===== src/rtl/i2c_reg_bridge.sv =====
// I2C target front end driving a single-cycle 8-bit register bus (open-drain SDA via sda_oe).
// Optional burst pointer auto-increment: define I2C_AUTOINC_EN.
module i2c_reg_bridge #(
  parameter logic [6:0] I2C_ADDR    = 7'h42,
  parameter int         SYNC_STAGES = 2
) (
  input  logic       clk,
  input  logic       rst_n,
  input  logic       scl_i,
  input  logic       sda_i,
  output logic       sda_oe,
  output logic [7:0] reg_addr,
  output logic [7:0] reg_wdata,
  output logic       reg_wr,
  output logic       reg_read,
  input  logic [7:0] reg_rdata,
  output logic       busy
);

  typedef enum logic [3:0] {
    IDLE, ADDR, ADDR_ACK, PTR, PTR_ACK, WR, WR_ACK, TX, TX_ACK, WAIT_STOP
  } state_t;

  logic [SYNC_STAGES-1:0] scl_sync, sda_sync;
  logic scl_s, sda_s, scl_d, sda_d;
  logic scl_rise, scl_fall, start_det, stop_det;

  // Synchronisers reset to the idle-bus level so reset release creates no edges.
  always_ff @(posedge clk or negedge rst_n) begin
    if (!rst_n) begin
      scl_sync <= '1;
      sda_sync <= '1;
      scl_d    <= 1'b1;
      sda_d    <= 1'b1;
    end else begin
      scl_sync <= {scl_sync[SYNC_STAGES-2:0], scl_i};
      sda_sync <= {sda_sync[SYNC_STAGES-2:0], sda_i};
      scl_d    <= scl_s;
      sda_d    <= sda_s;
    end
  end

  assign scl_s     = scl_sync[SYNC_STAGES-1];
  assign sda_s     = sda_sync[SYNC_STAGES-1];
  assign scl_rise  = scl_s & ~scl_d;
  assign scl_fall  = ~scl_s & scl_d;
  assign start_det = scl_s & scl_d & sda_d & ~sda_s;
  assign stop_det  = scl_s & scl_d & ~sda_d & sda_s;

  state_t     state_q, state_d;
  logic [3:0] cnt_q, cnt_d;
  logic [7:0] shift_q, shift_d, tx_q, tx_d;
  logic [7:0] addr_q, addr_d, wdata_q, wdata_d;
  logic       rw_q, rw_d, oe_q, oe_d, wr_q, wr_d, rd_q, rd_d, busy_q, busy_d;

  always_ff @(posedge clk or negedge rst_n) begin
    if (!rst_n) begin
      state_q <= IDLE;
      cnt_q   <= '0;
      shift_q <= '0;
      tx_q    <= '0;
      addr_q  <= '0;
      wdata_q <= '0;
      rw_q    <= 1'b0;
      oe_q    <= 1'b0;
      wr_q    <= 1'b0;
      rd_q    <= 1'b0;
      busy_q  <= 1'b0;
    end else begin
      state_q <= state_d;
      cnt_q   <= cnt_d;
      shift_q <= shift_d;
      tx_q    <= tx_d;
      addr_q  <= addr_d;
      wdata_q <= wdata_d;
      rw_q    <= rw_d;
      oe_q    <= oe_d;
      wr_q    <= wr_d;
      rd_q    <= rd_d;
      busy_q  <= busy_d;
    end
  end

  always_comb begin
    state_d = state_q;
    cnt_d   = cnt_q;
    shift_d = shift_q;
    tx_d    = tx_q;
    addr_d  = addr_q;
    wdata_d = wdata_q;
    rw_d    = rw_q;
    oe_d    = oe_q;
    busy_d  = busy_q;
    wr_d    = 1'b0;
    rd_d    = 1'b0;
`ifdef I2C_AUTOINC_EN
    if (wr_q) addr_d = addr_q + 8'd1;
`endif
    case (state_q)
      ADDR: begin
        if (scl_rise) begin
          shift_d = {shift_q[6:0], sda_s};
          cnt_d   = cnt_q + 4'd1;
        end else if (scl_fall && cnt_q == 4'd8) begin
          if (shift_q[7:1] == I2C_ADDR) begin
            oe_d    = 1'b1;
            busy_d  = 1'b1;
            rw_d    = shift_q[0];
            state_d = ADDR_ACK;
          end else begin
            busy_d  = 1'b0;
            state_d = IDLE;
          end
        end
      end
      ADDR_ACK: begin
        if (scl_fall) begin
          oe_d  = 1'b0;
          cnt_d = '0;
          if (rw_q) begin
            rd_d    = 1'b1;
            state_d = TX;
          end else begin
            state_d = PTR;
          end
        end
      end
      PTR: begin
        if (scl_rise) begin
          shift_d = {shift_q[6:0], sda_s};
          cnt_d   = cnt_q + 4'd1;
        end else if (scl_fall && cnt_q == 4'd8) begin
          addr_d  = shift_q;
          oe_d    = 1'b1;
          state_d = PTR_ACK;
        end
      end
      PTR_ACK, WR_ACK: begin
        if (scl_fall) begin
          oe_d    = 1'b0;
          cnt_d   = '0;
          state_d = WR;
        end
      end
      WR: begin
        if (scl_rise) begin
          shift_d = {shift_q[6:0], sda_s};
          cnt_d   = cnt_q + 4'd1;
          if (cnt_q == 4'd7) begin
            wdata_d = {shift_q[6:0], sda_s};
            wr_d    = 1'b1;
          end
        end else if (scl_fall && cnt_q == 4'd8) begin
          oe_d    = 1'b1;
          state_d = WR_ACK;
        end
      end
      TX: begin
        // The cycle holding reg_read is the load slot for the next outgoing byte.
        if (rd_q) begin
          tx_d = reg_rdata;
          oe_d = ~reg_rdata[7];
        end else if (scl_rise) begin
          cnt_d = cnt_q + 4'd1;
        end else if (scl_fall) begin
          if (cnt_q == 4'd8) begin
            oe_d    = 1'b0;
            state_d = TX_ACK;
          end else begin
            tx_d = {tx_q[6:0], 1'b0};
            oe_d = ~tx_q[6];
          end
        end
      end
      TX_ACK: begin
        if (scl_rise && sda_s) begin
          state_d = WAIT_STOP;
        end else if (scl_fall) begin
          cnt_d   = '0;
          rd_d    = 1'b1;
          state_d = TX;
`ifdef I2C_AUTOINC_EN
          addr_d  = addr_q + 8'd1;
`endif
        end
      end
      default: ;
    endcase

    if (start_det) begin
      state_d = ADDR;
      cnt_d   = '0;
      oe_d    = 1'b0;
      wr_d    = 1'b0;
      rd_d    = 1'b0;
    end else if (stop_det) begin
      state_d = IDLE;
      oe_d    = 1'b0;
      busy_d  = 1'b0;
      wr_d    = 1'b0;
      rd_d    = 1'b0;
    end
  end

  assign sda_oe    = oe_q;
  assign reg_addr  = addr_q;
  assign reg_wdata = wdata_q;
  assign reg_wr    = wr_q;
  assign reg_read  = rd_q;
  assign busy      = busy_q;

endmodule


===== config.mk =====
export PLATFORM = asap7
export DESIGN_NAME = i2c_reg_bridge
export DESIGN_NICKNAME = d
export VERILOG_FILES = /design/src/rtl/i2c_reg_bridge.sv
export SDC_FILE = /design/constraint.sdc
export NUM_CORES = 1
export LEC_CHECK = 0
export BUFFER_PORTS_ARGS = -buffer_cell BUFx2_ASAP7_75t_R
export CAP_MARGIN = 20
export CORE_MARGIN = 3
export CORE_UTILIZATION = 63
export CORNER = BC
export CTS_CLUSTER_DIAMETER = 10
export DETAILED_ROUTE_END_ITERATION = 8
export GPL_ROUTABILITY_DRIVEN = 1
export PLACE_DENSITY_LB_ADDON = 0.12
export REMOVE_ABC_BUFFERS = 1
export SYNTH_ARGS = -nofsm -noshare
export SYNTH_HDL_FRONTEND = slang
export SYNTH_SLANG_ARGS = --single-unit
export TNS_END_PERCENT = 50

===== constraint.sdc =====
# times in ps, capacitances in fF
create_clock -name clk -period 690 [get_ports clk]
set_clock_uncertainty 20 [all_clocks]
set_input_delay 138 -clock clk [delete_from_list [all_inputs] [get_ports clk]]
set_output_delay 138 -clock clk [all_outputs]
set_load 0.5 [all_outputs]

==> flow_summary.yaml, run 1 <==
pwr:
  cellLeakagePower_nw: 22.07
  irDropWorstVdd_v: 0.001906
  p_switching_mw: 0.1236
  clock_power_share: 0.165
  combPwrFrac: 0.373
  switching_share: 0.4255
  cellPowerDensity_nw_per_um2: 6618
  p_int_mw: 0.1668
  seq_power_share: 0.463
  p_total_mw: 0.2904
route:
  viasPerCell: 6.587
  m4RoutedLength_um: 83
  m2Wirelength_um: 252
  vias: 2615
  drc: 0
  route.m3.wl_um: 344
  wirelength_um: 700
  top_layer: "M5"
  drt_iter0_markers: 50
  first_pass_iters: 4
  wl_per_cell_um: 1.763
  drtAntennaViolNets: 0
synthesis:
  synth_common_cells: "50 x DFFASRHQNx1, 41 x NAND2x1, 39 x OA21x2"
  synth-main-ff-cell: "DFFASRHQNx1"
  synth.cell_area_sq_um: 39.05
  ys_types: 34
  postSynthCellCount: 270
  yosysTopAreaCellShare: 0.4854
  yosysTopAreaCell: "DFFASRHQNx1"
  syn_avg_cell_area_sq_um: 0.1446
  yosysWarnings: 1
  async_reset_ff_frac: 1.000
  synth-seq-cells: 50
  synth.most_common_cell: "DFFASRHQNx1"
  yosys-top-cells-area: "DFFASRHQNx1 49%, OA21x2 10%, NAND2x1 9.2%"
  seq_area_frac_synth: 0.4854
cells_and_area:
  fillers: 312
  antenna_cells: 0
  layout.nets: 352
  final_area_sq_um: 43.87
  instances_no_fill: 397
  fin_util: 0.7411
  area_growth_pct: 12.36
  layout-drive-gt1-share: 0.3079
hold_path:
  hold_start: "sda_sync[0]"
  hold_depth: 1
  min-delay-path-class: "reg -> reg"
  min_to: "sda_sync[1]"
setup_path:
  r2r_end: "reg_addr[4]"
  critPathKind: "reg -> out"
  end_kind: "primary output"
  reg2reg_depth: 4
  cp.arrival_ps: 173
  worstPathRequired_ps: 532
  cp.buffers_inverters: 2
  crit_path_max_incr_delay_ps: 84
  reg2reg_setup_slack_ps: 419
  cp-start-kind: "flip-flop"
  cp_top_family: "flip-flops"
  crit_chain: "INVx1 > BUFx2"
  cp_slowest_cell: "DFFASRHQNx1"
  critPathMaxFanout: 16
  r2r-start: "state_q[0]"
  cp.depth: 2
timing:
  finalCriticalPeriod_ps: 331.1
  timing.hold.ws_ps: 12.57
  max_freq_ghz: 3.021
  fin_setup_tns_ps: 0
  post-route-period-util: 0.4798
  maxSlewHeadroom: 0.4585
  hold_violations: 0
  worst_pin_slew_ps: 173.3
  worst_slack_ps: 358.9
  setup_viol: 0
  rsz0062_at_grt: "false"
  drv_slew: 0
clock_network:
  clkTransAtPathRegs_ps: 33
  cts_tree: "done"
  htree_levels: 2
  clk_path_buf_depth: 2
  cts_hold_buf: 0
  root_buffer: "BUFx2"
  cts_sinks: 50
  post_cts_resized: 0
  cts_buffers: 5
  clkLatencyLatePin_ps: 43
  post-cts-setup-buffers: 0
placement:
  dp_hpwl_um: 522.9
  globalplace.congestion: 0.5192
  placed_area_sq_um: 43.27
  io_buffers: 31
  dp_slack_ps: 408.3
  dp_cells: 389
floorplan:
  fp.dieH_um: 13.87
  core-area_sq_um: 59.19
  rows: 28
  start_util: 0.6596
  fp.dieW_um: 13.87
  dieArea_sq_um: 192.4
  pin_count: 32
grt:
  grt_pass1_wl_um: 1125
  grt_pass1_vias: 2335
  grt_max_degree: 51
  grt-ovfl-total: 0
  grtUsageTotal: 0.04393
run_status:
  status: "complete, no violations"
run:
  max-cap-violations: 0
per-layer routing:
layer | global-route usage | up-vias
M4 | 0.01564 | 23
M7 | 0 | -
M2 | 0.09776 | 1414
M3 | 0.08832 | 190
M1 | - | 988
M6 | 0 | 0
M5 | 0.01114 | 0
final cells by class:
cell class	count	area [sq um]	share of cell area
Clock inverter	2	0.1604	0.003656
Multi-Input combinational cell	163	16.50	0.3762
Tap cell	56	1.633	0.03722
Tie cell	50	2.187	0.04985
Sequential cell	50	18.95	0.4320
Timing Repair Buffer	31	2.260	0.05151
Inverter	39	1.735	0.03955
Clock buffer	6	0.4374	0.009970
power by group through the flow:
| stage | logic (mW) | registers, mW | clock network, mW |
|---|---|---|---|
| after global routing | 0.113 | 0.136 | 0.0512 |
| after global placement | 0.106 | 0.136 | 0 |
| final | 0.108 | 0.134 | 0.0479 |
| after floorplan | 0.0944 | 0.132 | 0 |
| after detailed placement | 0.107 | 0.137 | 0 |
| after CTS | 0.107 | 0.134 | 0.0487 |
cells in the final DEF (no fill, tap or decap), drive strengths merged, types with 2 or more instances in the layout:
master and n:
OA21 39, AND2 11, AOI211 2, NOR2 4
INV 41, DFFASRHQN 50, AO32 3, AO21 13
AND4 9, OR4 5, NAND2 41, TIEHI 50
OR3 3, AND5 2, AOI21 5, AND3 8
OAI21 5, NOR3 2, BUF 37, OA211 5
state kept, by name, summed over array words and instances, names as in the netlist:
signal	count
tx_q	7
state_q	4
scl_d	1
reg_read	1
sda_d	1
cnt_q	4
shift_q	8
scl_sync	2
reg_wr	1
sda_oe	1
reg_addr	8
reg_wdata	8
sda_sync	2
busy	1
rw_q	1
kinds of logic (layout without fill, tap and decap cells):
logic type / count (synthesis) / count (layout) / synth area share
AOI/OAI and AO/OA: 76 / 76 / 0.2114
and+or+nand+nor: 87 / 87 / 0.2114
buffers and inverters: 56 / 78 / 0.09074
DFF: 50 / 50 / 0.4854
other: 1 / 50 / 0.001120
worst max path at each step:
stage / from / endpoint
3_5_place_dp: reg_read / reg_read
5_1_grt: reg_read / reg_read
6_report: reg_read / reg_read
2_1_floorplan: reg_read / reg_read
4_1_cts: reg_read / reg_read
3_3_place_gp: reg_read / reg_read
Power figures use the tool's default switching activity.
==> run 2, diff against run 1 <==
--- a/config.mk
+++ b/config.mk
@@ -8,7 +8,7 @@
 export BUFFER_PORTS_ARGS = -buffer_cell BUFx2_ASAP7_75t_R
 export CAP_MARGIN = 20
 export CORE_MARGIN = 3
-export CORE_UTILIZATION = 63
+export CORE_UTILIZATION = 53
 export CORNER = BC
 export CTS_CLUSTER_DIAMETER = 10
 export DETAILED_ROUTE_END_ITERATION = 8
==> constraint.sdc (replaced) <==
# times in ps, capacitances in fF
create_clock -name clk -period 290 [get_ports clk]
set_clock_uncertainty 20 [all_clocks]
set_input_delay 58 -clock clk [delete_from_list [all_inputs] [get_ports clk]]
set_output_delay 58 -clock clk [all_outputs]
set_load 0.5 [all_outputs]
==> flow_summary.yaml, run 2 (synthesis results as in run 1) <==
route:
  drt_iter0_markers: 80
  drtAntennaViolNets: 0
  wirelength_um: 762
  wl_per_cell_um: 1.854
  route.m3.wl_um: 364
  viasPerCell: 6.455
  drc: 0
  vias: 2653
  m2Wirelength_um: 296
  first_pass_iters: 4
  m4RoutedLength_um: 75
grt:
  grt_max_degree: 34
  grtUsageTotal: 0.04362
  grt_pass1_vias: 2427
  grt-ovfl-total: 0
  grt_pass1_wl_um: 1214
clock_network:
  clkTransAtPathRegs_ps: 33
  clk_path_buf_depth: 2
  htree_levels: 2
  post_cts_resized: 0
  cts_tree: "done"
  cts_sinks: 50
  root_buffer: "BUFx2"
  clkLatencyLatePin_ps: 43
  cts_buffers: 5
floorplan:
  start_util: 0.5650
  fp.dieW_um: 14.58
  dieArea_sq_um: 212.7
  fp.dieH_um: 14.58
  core-area_sq_um: 69.11
  pin_count: 32
  rows: 30
timing:
  rsz0062_at_grt: "false"
  drv_slew: 0
  fin_setup_tns_ps: 0
  max_freq_ghz: 4.001
  finalCriticalPeriod_ps: 250.0
  post-route-period-util: 0.8619
  hold_violations: 0
  setup_viol: 0
  worst_pin_slew_ps: 130.4
  maxSlewHeadroom: 0.5924
  timing.hold.ws_ps: 2.828
pwr:
  cellPowerDensity_nw_per_um2: 15750
  irDropWorstVdd_v: 0.004333
  cellLeakagePower_nw: 23.02
  p_total_mw: 0.7058
cells_and_area:
  fin_util: 0.6485
  instances_no_fill: 411
  fillers: 402
  layout-drive-gt1-share: 0.3276
  regArea_sq_um: 18.95
  multi_input_area_sq_um: 16.50
  area_growth_pct: 14.79
  antenna_cells: 0
  final_cell_mix: "50 x DFFASRHQNx1, 50 x TIEHIx1, 41 x NAND2x1"
  layout.nets: 362
setup_path:
  cp.buffers_inverters: 1
  end_kind: "flip-flop"
  worstPathRequired_ps: 300
  critPathKind: "reg -> reg"
  cp.arrival_ps: 260
  critPathMaxFanout: 16
  cp_top_family: "simple AND/OR/NAND/NOR gates"
  cp_slowest_cell: "DFFASRHQNx1"
  crit_path_max_incr_delay_ps: 68
  crit_chain: "INVx1 > AND2x2 > AND4x1 > OA21x2"
  cp-start-kind: "flip-flop"
placement:
  dp_cells: 400
  io_buffers: 31
  globalplace.congestion: 0.5343
  dp_hpwl_um: 574.9
hold_path:
  min-delay-path-class: "in -> async"
run:
  max-cap-violations: 0
run_status:
  status: "complete, no violations"
-- run 2: report_power, final --
| group | switching [mW] | leakage, nW | internal (mW) |
|---|---|---|---|
| combinational | 0.152 | 17.3 | 0.134 |
| sequential | 0.0647 | 5.36 | 0.239 |
| clock | 0.0840 | 0.375 | 0.0324 |
-- run 2: timing repair --
item,in CTS,in global routing
setup endpoints to repair,0,0
hold endpoints to repair,2,1
setup buffers,0,0
hold buffers,2,1
-- run 2: routing by layer --
metal | vias up | share of wire | global-route usage
M1 | 1008 | - | -
M2 | 1481 | 0.39 | 0.09810
M3 | 135 | 0.48 | 0.08491
M4 | 29 | 0.098 | 0.01667
M5 | 0 | 0.033 | 0.01241
M6 | 0 | 0 | 0
M7 | - | 0 | 0
-- run 2: worst register-to-register path, delay by kind of cell (launching register included) --
| kind | cells | stage delay, ps |
|---|---|---|
| AOI/OAI and AO/OA | 1 | 33 |
| and+or+nand+nor | 2 | 96 |
| DFF | 1 | 68 |
| buffers and inverters | 1 | 22 |
-- run 2: metrics by stage --
step / area [sq um] / worst slack (ps)
2_1_floorplan: 39.38 / 42.41
3_3_place_gp: 44.00 / 48.82
3_5_place_dp: 44.00 / 46.36
4_1_cts: 44.75 / 40.70
5_1_grt: 44.82 / 33.73
6_report: 44.82 / 40.05
-- run 2: final cells by class --
| class | count | share of cell area |
|---|---|---|
| tie | 50 | 0.04880 |
| clock buffer | 6 | 0.009759 |
| multi-input combinational | 163 | 0.3683 |
| sequential | 50 | 0.4229 |
| timing repair buffer | 41 | 0.06897 |
| tap | 60 | 0.03904 |
| inverter | 39 | 0.03871 |
| clock inverter | 2 | 0.003578 |
-- run 2: final timing paths --
check	start	endpoint	slack [ps]	cells past startpoint
setup / recovery	state_q[0]	reg_wdata[2]	40	4
max in group asynchronous	rst_n	reg_wr	179	2
min in group clk	scl_i	scl_sync[0]	3	2
hold / removal	rst_n	reg_wdata[4]	3	1
setup reg to reg	state_q[0]	reg_wdata[2]	40	4
hold reg to reg	sda_sync[0]	sda_sync[1]	13	1
